**src/rtl/fgp_gen_if.sv**
```systemverilog
// fgp_gen_if: byte-stream and frame-RAM signals of the FGP transmit block.
//   start, offset : packet request and its offset byte
//   ram_addr      : color read address {offset, color_idx}
//   ram_out       : color data, valid one cycle after ram_addr
//   rdy           : downstream accepts a byte this cycle
//   outclk, out   : byte strobe and byte value
//   busy, done    : packet in progress / last data byte strobe
// master: the generator; slave: its environment (RAM, requester, sink).
interface fgp_gen_if;
  logic        start;
  logic [7:0]  offset;
  logic [16:0] ram_addr;
  logic [11:0] ram_out;
  logic        rdy;
  logic        outclk;
  logic [7:0]  out;
  logic        busy;
  logic        done;

  modport master (
    input  start, offset, ram_out, rdy,
    output ram_addr, outclk, out, busy, done
  );

  modport slave (
    output start, offset, ram_out, rdy,
    input  ram_addr, outclk, out, busy, done
  );
endinterface

```
**src/rtl/fgp_gen.sv**
```systemverilog
// fgp_gen: FGP packet transmitter. Per accepted start it emits 1 offset byte,
// 127 padding bytes and 768 data bytes (512 12-bit colors, two per 3 bytes).
// Ports: clk, rst (sync, active high), bus (fgp_gen_if.master).
// outclk, out and done are combinational so a byte moves in the cycle rdy is
// seen; ram_addr and busy are registered.
// Build option: define FGP_GEN_LFSR_PAD_EN for LFSR padding instead of 0x00.
module fgp_gen (
  input  logic      clk,
  input  logic      rst,
  fgp_gen_if.master bus
);
  localparam int unsigned FGP_OFFSET_LEN      = 1;
  localparam int unsigned FGP_PADDING_LEN     = 127;
  localparam int unsigned FGP_DATA_LEN        = 768;
  localparam int unsigned FGP_DATA_LEN_COLORS = 512;
  localparam int unsigned COLOR_LEN           = 12;
  localparam int unsigned CNT_W               = 10;
  localparam int unsigned IDX_W               = 9;
  localparam int unsigned BUF_DEPTH           = 8;
  localparam int unsigned PTR_W               = 3;
  localparam int unsigned BCNT_W              = PTR_W + 1;

  typedef enum logic [1:0] {IDLE, OFFSET, PADDING, DATA} state_t;

  state_t               state, state_nxt;
  logic [CNT_W-1:0]     byte_cnt;
  logic [1:0]           phase;
  logic [7:0]           offset_q;
  logic [CNT_W-1:0]     fetch_idx;
  logic                 rd_pend;
  logic                 rd_valid;
  logic [COLOR_LEN-1:0] buf_mem [BUF_DEPTH];
  logic [PTR_W-1:0]     wr_ptr, rd_ptr;
  logic [BCNT_W-1:0]    buf_cnt;

  logic                 start_acc_c, byte_avail_c, xfer_c, last_c, pop_c, issue_c;
  logic [BCNT_W-1:0]    occ_c;
  logic [COLOR_LEN-1:0] c0_c, c1_c;
  logic [7:0]           pad_byte_c, out_c;

  assign start_acc_c  = (state == IDLE) && bus.start;
  assign byte_avail_c = (state != DATA) || (buf_cnt >= BCNT_W'(2));
  assign xfer_c       = bus.rdy && (state != IDLE) && byte_avail_c;
  assign pop_c        = xfer_c && (state == DATA) && (phase == 2'd2);
  assign c0_c         = buf_mem[rd_ptr];
  assign c1_c         = buf_mem[rd_ptr + PTR_W'(1)];

  // Buffer slots already committed, including reads still in flight.
  assign occ_c   = buf_cnt + BCNT_W'(rd_pend) + BCNT_W'(rd_valid);
  assign issue_c = ((state == PADDING) || (state == DATA)) &&
                   (fetch_idx < CNT_W'(FGP_DATA_LEN_COLORS)) &&
                   (occ_c < BCNT_W'(BUF_DEPTH));

  // Last byte index of the current section.
  always_comb begin
    last_c = 1'b0;
    case (state)
      OFFSET:  last_c = (byte_cnt == CNT_W'(FGP_OFFSET_LEN - 1));
      PADDING: last_c = (byte_cnt == CNT_W'(FGP_PADDING_LEN - 1));
      DATA:    last_c = (byte_cnt == CNT_W'(FGP_DATA_LEN - 1));
      default: last_c = 1'b0;
    endcase
  end

  // State register.
  always_ff @(posedge clk) begin
    if (rst) state <= IDLE;
    else     state <= state_nxt;
  end

  // Next-state logic.
  always_comb begin
    state_nxt = state;
    case (state)
      IDLE:    if (bus.start)       state_nxt = OFFSET;
      OFFSET:  if (xfer_c && last_c) state_nxt = PADDING;
      PADDING: if (xfer_c && last_c) state_nxt = DATA;
      DATA:    if (xfer_c && last_c) state_nxt = IDLE;
      default: state_nxt = IDLE;
    endcase
  end

  // Byte counters, color fetch and buffer bookkeeping.
  always_ff @(posedge clk) begin
    if (rst) begin
      offset_q     <= '0;
      byte_cnt     <= '0;
      phase        <= '0;
      fetch_idx    <= '0;
      rd_pend      <= 1'b0;
      rd_valid     <= 1'b0;
      wr_ptr       <= '0;
      rd_ptr       <= '0;
      buf_cnt      <= '0;
      bus.ram_addr <= '0;
      bus.busy     <= 1'b0;
    end else begin
      bus.busy <= (state_nxt != IDLE);
      if (start_acc_c) begin
        offset_q  <= bus.offset;
        byte_cnt  <= '0;
        phase     <= '0;
        fetch_idx <= '0;
        rd_pend   <= 1'b0;
        rd_valid  <= 1'b0;
        wr_ptr    <= '0;
        rd_ptr    <= '0;
        buf_cnt   <= '0;
      end else begin
        if (xfer_c) begin
          byte_cnt <= last_c ? '0 : byte_cnt + CNT_W'(1);
          if (state == DATA) phase <= (phase == 2'd2) ? 2'd0 : phase + 2'd1;
        end
        // Read data is captured on the cycle it is valid, regardless of rdy.
        rd_pend  <= issue_c;
        rd_valid <= rd_pend;
        if (issue_c) begin
          bus.ram_addr <= {offset_q, fetch_idx[IDX_W-1:0]};
          fetch_idx    <= fetch_idx + CNT_W'(1);
        end
        if (rd_valid) wr_ptr <= wr_ptr + PTR_W'(1);
        if (pop_c)    rd_ptr <= rd_ptr + PTR_W'(2);
        buf_cnt <= buf_cnt + BCNT_W'(rd_valid) - (pop_c ? BCNT_W'(2) : BCNT_W'(0));
      end
    end
  end

  // Color buffer storage.
  always_ff @(posedge clk) begin
    if (rd_valid) buf_mem[wr_ptr] <= bus.ram_out;
  end

`ifdef FGP_GEN_LFSR_PAD_EN
  // Fibonacci LFSR x^8+x^6+x^5+x^4+1, one step per padding byte.
  logic [7:0] lfsr;
  always_ff @(posedge clk) begin
    if (rst || start_acc_c)
      lfsr <= 8'h01;
    else if (xfer_c && (state == PADDING))
      lfsr <= {lfsr[6:0], lfsr[7] ^ lfsr[5] ^ lfsr[4] ^ lfsr[3]};
  end
  assign pad_byte_c = lfsr;
`else
  assign pad_byte_c = 8'h00;
`endif

  // Output byte select; data pairs pack as c0[11:4], {c0[3:0],c1[11:8]}, c1[7:0].
  always_comb begin
    out_c = 8'h00;
    case (state)
      OFFSET:  out_c = offset_q;
      PADDING: out_c = pad_byte_c;
      DATA: begin
        case (phase)
          2'd0:    out_c = c0_c[11:4];
          2'd1:    out_c = {c0_c[3:0], c1_c[11:8]};
          default: out_c = c1_c[7:0];
        endcase
      end
      default: out_c = 8'h00;
    endcase
  end

  assign bus.outclk = xfer_c;
  assign bus.out    = out_c;
  assign bus.done   = xfer_c && (state == DATA) && last_c;
endmodule

```
**src/flat_wrapper.sv**
```systemverilog
// flat-port wrapper written by rule: the top's interface ports become plain ports
module fgp_gen_flat 
  (clk, rst, bus_start, bus_offset, bus_ram_out, bus_rdy, bus_ram_addr, bus_outclk, bus_out, bus_busy, bus_done);
  fgp_gen_if bus_i ();
  input  logic clk;
  input  logic rst;
  input wire logic [$bits(bus_i.start)-1:0] bus_start;
  input wire logic [$bits(bus_i.offset)-1:0] bus_offset;
  input wire logic [$bits(bus_i.ram_out)-1:0] bus_ram_out;
  input wire logic [$bits(bus_i.rdy)-1:0] bus_rdy;
  output wire logic [$bits(bus_i.ram_addr)-1:0] bus_ram_addr;
  output wire logic [$bits(bus_i.outclk)-1:0] bus_outclk;
  output wire logic [$bits(bus_i.out)-1:0] bus_out;
  output wire logic [$bits(bus_i.busy)-1:0] bus_busy;
  output wire logic [$bits(bus_i.done)-1:0] bus_done;
  assign bus_i.start = bus_start;
  assign bus_i.offset = bus_offset;
  assign bus_i.ram_out = bus_ram_out;
  assign bus_i.rdy = bus_rdy;
  assign bus_ram_addr = bus_i.ram_addr;
  assign bus_outclk = bus_i.outclk;
  assign bus_out = bus_i.out;
  assign bus_busy = bus_i.busy;
  assign bus_done = bus_i.done;
  fgp_gen u_core (.clk(clk), .rst(rst), .bus(bus_i));
endmodule
```
**config.mk**
```make
export PLATFORM = asap7
export DESIGN_NAME = fgp_gen_flat
export DESIGN_NICKNAME = d
export VERILOG_FILES = /design/src/rtl/fgp_gen_if.sv /design/src/rtl/fgp_gen.sv /design/src/flat_wrapper.sv
export SDC_FILE = /design/constraint.sdc
export NUM_CORES = 1
export LEC_CHECK = 0
export BUFFER_PORTS_ARGS = -buffer_cell BUFx4_ASAP7_75t_R
export CORE_MARGIN = 1
export CORE_UTILIZATION = 50
export CORNER = TC
export DETAILED_ROUTE_END_ITERATION = 7
export HOLD_SLACK_MARGIN = 15.0
export MAX_ROUTING_LAYER = M5
export PLACE_DENSITY_LB_ADDON = 0.08
export SETUP_SLACK_MARGIN = 2.0
export SLEW_MARGIN = 30
export SYNTH_ARGS = -nofsm -noshare
export SYNTH_HDL_FRONTEND = slang
export SYNTH_SLANG_ARGS = --single-unit
```
**constraint.sdc**
```tcl
# times in ps, capacitances in fF
create_clock -name clk -period 410 [get_ports clk]
set_input_delay 0 -clock clk [delete_from_list [all_inputs] [get_ports clk]]
set_output_delay 0 -clock clk [all_outputs]
set_load 1 [all_outputs]
```
==> impl_metrics.json, run 1 <==
{
  "swShare": 0.2407,
  "status": "finished clean",
  "initial_core_util": 0.5048,
  "ys.flop_type": "DFFHQNx1",
  "syn_area_um2": 107.7,
  "critical_path_required_ps": 410,
  "die_h_um": 16.68,
  "arrival_ps": 384,
  "portBuffers": 51,
  "rsz0062_at_grt": "no",
  "slew-limit-headroom": 0.5171,
  "clkPwrFrac": 0.425,
  "cp-end-kind": "output port",
  "cts-root-buf": "BUFx4",
  "power.density_mw_per_mm2": 8265,
  "grt_pass1_wl_mm": 3.414,
  "grt_overflow": 0,
  "cts_tree": "done",
  "netSwitchingPower_uw": 251.8,
  "power_frac_seq": 0.469,
  "routabilityCongestion": 0.6144,
  "crit_fanout": 42,
  "post-route-drc-count": 0,
  "holdWs_ps": 20.54,
  "setup_tns_ps": 0,
  "vias_per_cell": 6.835,
  "num_antenna_cells": 0,
  "dieArea_um2": 278.1,
  "grt_pass1_vias": 7119,
  "peakVddDrop_mv": 3.583,
  "ctsHtreeMaxLevel": 4,
  "worstSetupPathType": "flop to output port",
  "synth-seq-area-share": 0.4305,
  "clockBufferDepth": 2,
  "slew_violations": 0,
  "finalCritPeriodShare": 0.9373,
  "cts_setup_buffers": 0,
  "cts_resized": 0,
  "dr.pass1.iters": 4,
  "skew_ps": 5.481,
  "row_count": 54,
  "ant_nets": 0,
  "drt_iter0_drc": 138,
  "area_growth_pct": 17.48,
  "dr_total_vias": 7491,
  "synth-adder-area-share": 0.003114,
  "synth_compound_area_frac": 0.2243,
  "finalNetCount": 1000,
  "m2Wirelength_um": 874,
  "synth-async-reset-ratio": 0,
  "cts-buffers-inserted": 17,
  "drt_wl_total_mm": 2.110,
  "report.final.hold_viol_count": 0,
  "synthSimpleGateAreaFrac": 0.2490,
  "clk_pin_slew_ps": 18,
  "ys_warn_count": 1,
  "synth_xor_area_frac": 0.01191,
  "synth_comb_area_leader": "simple AND/OR/NAND/NOR gates",
  "core-area_um2": 213.4,
  "cell_internal_pwr_uw": 793.9,
  "drive_gt1_frac": 0.3937,
  "synth_cells": 841,
  "p_comb_frac": 0.106,
  "ys_seq_elements": 159,
  "yosysTopAreaCell": "DFFHQNx1",
  "power.leakage_uw": 0.1283,
  "post_drt_wl_per_cell_um": 1.925,
  "setup_violations": 0,
  "synth_area_per_cell_um2": 0.1281,
  "dieWidth_um": 16.68,
  "yosysUniqueCellTypes": 40,
  "min_path_type": "input pin to flop",
  "start_kind": "flop",
  "period_needed_ps": 384.3,
  "synthTopCellsByArea": "DFFHQNx1 (43%), NAND2x1 (9.7%), OA211x2 (7.4%)",
  "ioPinCount": 52,
  "postCtsHoldBufs": 101,
  "fmax_mhz": 2602,
  "synthesis.nets": 866,
  "grt_util_all_layers": 0.1223,
  "dr_wl_m4_um": 113,
  "clock_latency_ps": 84,
  "drv_cap": 0,
  "wl_m3_mm": 1.086,
  "tightest_slew_ps": 154.5,
  "dp_hpwl_mm": 1.401,
  "synth_top_area_frac": 0.4305,
  "cts.sinks": 159,
  "grt_max_degree": 43
}
[final cells by class]
class / count / area (µm²)
clock buffer: 22 / 4.593
clock inverter: 10 / 1.502
fill: 1095 / 86.84
inverter: 95 / 4.170
multi-input combinational: 532 / 52.59
sequential: 159 / 46.38
tap: 108 / 3.149
timing repair buffer: 170 / 14.14
[metal layers]
| layer | share of wire | up-vias | global-route usage |
|---|---|---|---|
| M1 | - | 3064 | - |
| M2 | 0.41 | 4087 | 0.2126 |
| M3 | 0.51 | 297 | 0.2015 |
| M4 | 0.054 | 43 | 0.02046 |
| M5 | 0.017 | 0 | 0.01931 |
| M6 | 0 | 0 | - |
| M7 | 0 | - | - |
[metrics by stage]
stage	area, µm²	setup slack, ps	total power [µW]	instances	util
2_1_floorplan	107.7	55.22	574.1	841	-
3_3_place_gp	113.1	45.55	594.7	963	0.5299
3_5_place_dp	113.1	39.43	595.3	963	0.5299
4_1_cts	126.5	16.39	1047	1096	0.5930
5_1_grt	126.5	5.115	1066	1096	0.5930
6_report	126.5	25.72	1046	1096	0.5930
[cells by family (layout without fill, tap and decap cells)]
kind of cell / Yosys count / in the layout
AOI/OAI and AO/OA: 224 / 224
xor gates and xnor gates: 8 / 8
adders and majority gates: 2 / 2
buffers and inverters: 150 / 297
DFF: 159 / 159
and+or+nand+nor: 298 / 298
[synth_stat cells, drive strengths merged (2+ instances only)]
| master | number |
|---|---|
| OR3 | 33 |
| NOR3 | 2 |
| OAI21 | 9 |
| NOR2 | 63 |
| AO31 | 2 |
| AND3 | 33 |
| DFFHQN | 159 |
| OA31 | 3 |
| BUF | 55 |
| AND4 | 2 |
| AO21 | 65 |
| OR4 | 7 |
| OA211 | 68 |
| OR2 | 19 |
| XNOR2 | 3 |
| INV | 95 |
| OA21 | 64 |
| NAND2 | 121 |
| OR5 | 4 |
| XOR2 | 5 |
| AO221 | 5 |
| AND2 | 12 |
| AOI21 | 5 |
[critical path: stages, from the launching register on]
cell and delay [ps]:
DFFHQNx1 51, BUFx3 57, INVx1 35, OA211x2 46, OR3x1 32, AND3x1 21, OA31x2 25, BUFx4 27
[cell usage in the layout, fill, tap and decap left out, types with 3 or more instances in the layout]
master | netlist | final
AND3x1 | 30 | 30
NAND2x1 | 120 | 120
XOR2x2 | 5 | 5
AO21x1 | 65 | 65
OA21x2 | 64 | 64
INVx6 | 0 | 3
OA211x2 | 68 | 68
BUFx2 | 44 | 101
AO221x1 | 5 | 5
BUFx10 | 0 | 16
INVx1 | 94 | 94
BUFx3 | 6 | 18
NOR2x1 | 62 | 62
OR2x2 | 19 | 19
OAI21x1 | 9 | 9
AND3x2 | 3 | 3
OR4x1 | 6 | 6
OR5x1 | 4 | 4
INVx5 | 0 | 3
OR3x1 | 33 | 33
OA31x2 | 3 | 3
AOI21x1 | 5 | 5
DFFHQNx1 | 159 | 158
AND2x2 | 11 | 11
XNOR2x2 | 3 | 3
BUFx4f | 0 | 3
BUFx4 | 0 | 52
[path summary, 6_finish.rpt]
check        depth (start not counted)                             end  slack, ps                       start
max                                  7                      bus_out[3]         26                        flop
min                                  6  u_core.buf_mem[5][6]$_DFFE_PP_         21              bus_ram_out[6]
max reg2reg                          8    u_core.buf_cnt[3]$_SDFF_PP0_         34  u_core.state[0]$_SDFF_PP0_
min reg2reg                          1      u_core.rd_valid$_SDFF_PP0_         57   u_core.rd_pend$_SDFF_PP0_
[power by group through the flow]
stage,Combinational [µW],Clock (µW),Sequential (µW)
3_3_place_gp,88.5,0,506
4_1_cts,110,447,491
2_1_floorplan,69.7,0,504
3_5_place_dp,89.0,0,506
6_report,110,445,490
5_1_grt,115,460,490
[state kept, by name (all words and copies together) (netlist names), named ones only]
register,count
u_core.buf_cnt,4
u_core.buf_mem,96
u_core.bus.busy,1
u_core.bus.ram_addr,17
u_core.byte_cnt,10
u_core.fetch_idx,10
u_core.offset_q,8
u_core.phase,2
u_core.rd_pend,1
u_core.rd_ptr,2
u_core.rd_valid,1
u_core.state,2
u_core.wr_ptr,3
(Power assumes the default switching activity.)
==> run 2, diff against run 1 <==
==> constraint.sdc (replaced) <==
# times in ps, capacitances in fF
create_clock -name clk -period 410 [get_ports clk]
set_input_delay 82 -clock clk [delete_from_list [all_inputs] [get_ports clk]]
set_output_delay 82 -clock clk [all_outputs]
set_load 1 [all_outputs]
==> run 2 against run 1 <==
Net effect:
- the run now ends with negative setup slack unresolved
- clock power rose by 10%
- sequential power is essentially flat
- critical path depth stayed put
==> impl_metrics.json, run 2 (same netlist as run 1, synthesis figures left out) <==
{
  "cts-root-buf": "BUFx4",
  "grt_max_degree": 29,
  "portBuffers": 51,
  "grt_pass1_wl_mm": 3.311,
  "core-area_um2": 213.4,
  "dr.pass1.iters": 3,
  "finalCritPeriodShare": 1.052,
  "cell_internal_pwr_uw": 850.5,
  "dieArea_um2": 278.1,
  "fin_area_um2": 123.1,
  "initial_core_util": 0.5048,
  "violations": "negative setup slack",
  "post-route-drc-count": 0,
  "start_kind": "flop",
  "reg2reg_setup_slack_ps": 35,
  "p_comb_frac": 0.089,
  "arrival_ps": 349,
  "layout_common_cells": "DFFHQNx1 (153), NAND2x1 (120), INVx1 (91)",
  "largest_register_ffs": 96,
  "slew-limit-headroom": 0.5302,
  "report.final.hold_viol_count": 0,
  "netSwitchingPower_uw": 226.9,
  "reg.largest.list": "u_core.buf_mem x96, u_core.bus.ram_addr x17",
  "top_register": "u_core.buf_mem",
  "clock_latency_ps": 85,
  "max_stage_delay_ps": 80,
  "cts-buffers-inserted": 17,
  "slew_violations": 0,
  "pre_cts_slack_ps": 33.34,
  "drive_gt1_frac": 0.3552,
  "crit_slowest_cell": "DFFHQNx2",
  "peakVddDrop_mv": 3.240,
  "r2r_end": "u_core.buf_cnt[3]$_SDFF_PP0_",
  "dp_hpwl_mm": 1.421,
  "timing.rr.start": "u_core.state[0]$_SDFF_PP0_",
  "grt_util_all_layers": 0.1209,
  "tightest_slew_ps": 150.3,
  "critical_path_required_ps": 328,
  "min_from": "bus_ram_out[7]",
  "fmax_mhz": 2319,
  "drv_cap": 0,
  "cp-end-kind": "output port",
  "die_h_um": 16.68,
  "crit_family": "flip-flops",
  "power.density_mw_per_mm2": 8753,
  "grt_pass1_vias": 6527,
  "clkPwrFrac": 0.455,
  "vias_per_cell": 6.987,
  "clockBufferDepth": 2,
  "cts.sinks": 159,
  "crit_fanout": 8,
  "setup_tns_ps": -147.1,
  "worstSetupPathType": "flop to output port",
  "skew_ps": 5.614,
  "drt_iter0_drc": 116,
  "dr_total_vias": 7148,
  "min_path_type": "input pin to flop",
  "layout_commonest_cell": "DFFHQNx1",
  "grt_overflow": 0,
  "hold-path-endpoint": "u_core.buf_mem[1][7]$_DFFE_PP_",
  "swShare": 0.2106,
  "setup_ws_ps": -21.22,
  "crit_buf_inv": 2,
  "area_growth_pct": 14.30,
  "ant_nets": 0,
  "row_count": 54,
  "cts_tree": "done",
  "dieWidth_um": 16.68,
  "period_needed_ps": 431.2,
  "post_drt_wl_per_cell_um": 2.077,
  "status": "complete, but fails checks",
  "routabilityCongestion": 0.5955,
  "power_frac_seq": 0.456,
  "finalNetCount": 928,
  "ioPinCount": 52,
  "rsz0062_at_grt": "yes",
  "r2r_cells": 10,
  "power.leakage_uw": 0.1307,
  "hold_path_depth": 2,
  "setup_violations": 8,
  "ctsHtreeMaxLevel": 4,
  "path_cells": "BUFx6f > NAND2x1 > OA211x2 > OR3x1 > AND3x1 > AO221x1 > BUFx4f",
  "finalPower_uw": 1077,
  "drt_wl_total_mm": 2.125,
  "num_antenna_cells": 0,
  "clk_pin_slew_ps": 17,
  "placed_cell_area_um2": 113.4
}
-- run 2: changes by cell type in the layout (fill, tap and decap cells not counted), sizes merged --
cell	change
BUF	-66
INV	-5
CKINVDC	-2
-- run 2: per-layer routing --
layer | track usage | up-vias | wire [µm]
M3 | 0.1987 | 272 | 1100
M1 | - | 2919 | -
M6 | - | 0 | 0
M5 | 0.01656 | 0 | 32
M4 | 0.02270 | 49 | 128
M7 | - | - | 0
M2 | 0.2108 | 3908 | 863
-- run 2: worst max-delay path by stage --
stage	to	slack [ps]	depth (start not counted)
after CTS	bus_out[0]	-22	7
after floorplan	u_core.buf_cnt[3]$_SDFF_PP0_	55	8
after global routing	bus_out[0]	-31	7
after detailed placement	u_core.buf_cnt[3]$_SDFF_PP0_	33	8
final	bus_out[5]	-21	7
after global placement	u_core.buf_cnt[3]$_SDFF_PP0_	41	8
-- run 2: timing repair --
action,in CTS,in global routing
hold buffers,0,0
gates cloned,3,0
setup buffers,3,21
pin swaps,10,11
resized for setup,24,6
setup endpoints to repair,9,9
-- run 2: power groups by stage --
stage	clock network, µW	logic, µW	registers [µW]
after floorplan	0	69.7	504
after global placement	0	88.4	506
after detailed placement	0	89.0	507
after CTS	495	90.1	492
after global routing	507	101	491
final	490	96.1	491
-- run 2: final cells by class --
class                           instances  area, µm²
Clock buffer                           28      6.109
Clock inverter                          3     0.2479
Fill cell                            1092      90.26
Inverter                               95      4.228
Multi-Input combinational cell        532      52.82
Sequential cell                       159      46.45
Tap cell                              108      3.149
Timing Repair Buffer                   98      10.09
-- run 2: metrics by stage --
| step | instances | utilization | hold slack, ps |
|---|---|---|---|
| floorplan | 841 | - | 55.56 |
| global placement | 965 | 0.5316 | 57.24 |
| detailed placement | 965 | 0.5316 | 58.70 |
| CTS | 1002 | 0.5668 | 30.78 |
| global route | 1023 | 0.5769 | 28.54 |
| finish | 1023 | 0.5769 | 32.05 |
==> run 3, diff against run 2 <==
--- a/config.mk
+++ b/config.mk
@@ -13,6 +13,7 @@
 export HOLD_SLACK_MARGIN = 15.0
 export MAX_ROUTING_LAYER = M5
 export PLACE_DENSITY_LB_ADDON = 0.08
+export RECOVER_POWER = 50
 export SETUP_SLACK_MARGIN = 2.0
 export SLEW_MARGIN = 30
 export SYNTH_ARGS = -nofsm -noshare
==> run 3 against run 2 <==
Net effect:
- cell count is the same
- worst setup slack about the same
- combinational power is 0.6% lower
- largest cell class unchanged
- die area did not move
- maximum frequency hardly changed
- sequential share of layout area is essentially flat
- the flow still finishes with violations (negative setup slack)
==> impl_metrics.json, run 3 (same netlist as run 1, synthesis figures left out) <==
{
  "post_drt_wl_per_cell_um": 2.076,
  "initial_core_util": 0.5048,
  "cp-end-kind": "output port",
  "period_needed_ps": 431.2,
  "clockBufferDepth": 2,
  "cts-root-buf": "BUFx4",
  "dieArea_um2": 278.1,
  "drt_wl_total_mm": 2.124,
  "top_register": "u_core.buf_mem",
  "violations": "negative setup slack",
  "ctsHtreeMaxLevel": 4,
  "die_h_um": 16.68,
  "reg.largest.list": "u_core.buf_mem x96, u_core.bus.ram_addr x17",
  "num_antenna_cells": 0,
  "postCtsHoldBufs": 0,
  "cts_tree": "done",
  "placed_cell_area_um2": 113.4,
  "cts.sinks": 159,
  "slew_violations": 0,
  "fmax_mhz": 2319,
  "dp_hpwl_mm": 1.421,
  "crit_fanout": 8,
  "dr.pass1.iters": 3,
  "grt_util_all_layers": 0.1209,
  "layout_commonest_cell": "DFFHQNx1",
  "largest_register_ffs": 96,
  "tightest_slew_ps": 150.3,
  "min_path_type": "input pin to flop",
  "final_util": 0.5761,
  "start_kind": "flop",
  "portBuffers": 51,
  "rsz0062_at_grt": "yes",
  "finalNetCount": 928,
  "ioPinCount": 52,
  "setup_tns_ps": -146.9,
  "critical_path_required_ps": 328,
  "arrival_ps": 349,
  "grt_max_degree": 29,
  "clk_pin_slew_ps": 17,
  "report.final.hold_viol_count": 0,
  "worstSetupPathType": "flop to output port",
  "fin_area_um2": 122.9,
  "dp_cells": 965,
  "drt_iter0_drc": 121,
  "setup_violations": 8,
  "status": "complete, but fails checks",
  "skew_ps": 5.468,
  "drive_gt1_frac": 0.3541,
  "finalPower_uw": 1077,
  "vias_per_cell": 6.965,
  "setup_ws_ps": -21.20,
  "row_count": 54,
  "finalCritPeriodShare": 1.052,
  "dieWidth_um": 16.68,
  "core-area_um2": 213.4,
  "power.leakage_uw": 0.1300,
  "routabilityCongestion": 0.5955,
  "power.density_mw_per_mm2": 8759,
  "post-route-drc-count": 0,
  "clock_latency_ps": 85,
  "fillerInstances": 1096,
  "ant_nets": 0,
  "grt_pass1_vias": 6527,
  "cts-buffers-inserted": 17,
  "grt_pass1_wl_mm": 3.311,
  "drv_cap": 0,
  "dr_total_vias": 7125,
  "area_growth_pct": 14.13,
  "layout_common_cells": "DFFHQNx1 (154), NAND2x1 (120), INVx1 (91)",
  "slew-limit-headroom": 0.5302,
  "grt_overflow": 0,
  "peakVddDrop_mv": 3.240,
  "layout.cells.non_filler": 1023
}
run 3: path summary, 6_finish.rpt:
kind,start,cells past startpoint,slack (ps),endpoint
max,flop,7,-21,bus_out[5]
min,bus_ram_out[7],2,32,u_core.buf_mem[1][7]$_DFFE_PP_
max reg2reg,u_core.state[0]$_SDFF_PP0_,10,29,u_core.buf_cnt[3]$_SDFF_PP0_
min reg2reg,u_core.rd_pend$_SDFF_PP0_,1,58,u_core.rd_valid$_SDFF_PP0_
run 3: area by class of cell:
class                           instances  area [µm²]  share of cell area
Inverter                               95       4.228             0.03440
Timing Repair Buffer                   98       9.929             0.08077
Clock buffer                           28       6.109             0.04970
Multi-Input combinational cell        532       52.82              0.4297
Clock inverter                          3      0.2479            0.002016
Tap cell                              108       3.149             0.02562
Sequential cell                       159       46.44              0.3778
run 3: routing by layer:
metal  vias to the layer above  routed length (µm)  global-route usage
M7                           -                   0                   -
M6                           0                   0                   -
M5                           0                  32             0.01656
M4                          50                 128             0.02270
M3                         271                1098              0.1987
M2                        3885                 864              0.2108
M1                        2919                   -                   -
run 3: report_power, final:
group	switching, µW	leakage (µW)	total (µW)	internal (µW)
logic	41.6	0.0853	95.5	53.9
clock network	176	0.00951	490	315
registers	9.47	0.0353	491	481
run 3: timing repair:
item                       4_1_cts  5_1_grt
resized for setup               24        6
cloned                           3        0
setup endpoints to repair        9        9
pin swaps                       10       11
setup buffers                    3       21
run 3: stage by stage:
step	hold WS [ps]	setup slack (ps)
final	31.91	-21.20
after global routing	28.54	-30.60
after floorplan	55.56	55.22
after CTS	30.78	-21.57
after detailed placement	58.70	33.34
after global placement	57.24	40.96
run 3: critical path, cell delays in order (launching register included):
cell and delay [ps]:
DFFHQNx2 80, BUFx6f 33, NAND2x1 9, OA211x2 35, OR3x1 31, AND3x1 20, AO221x1 33, BUFx4f 19
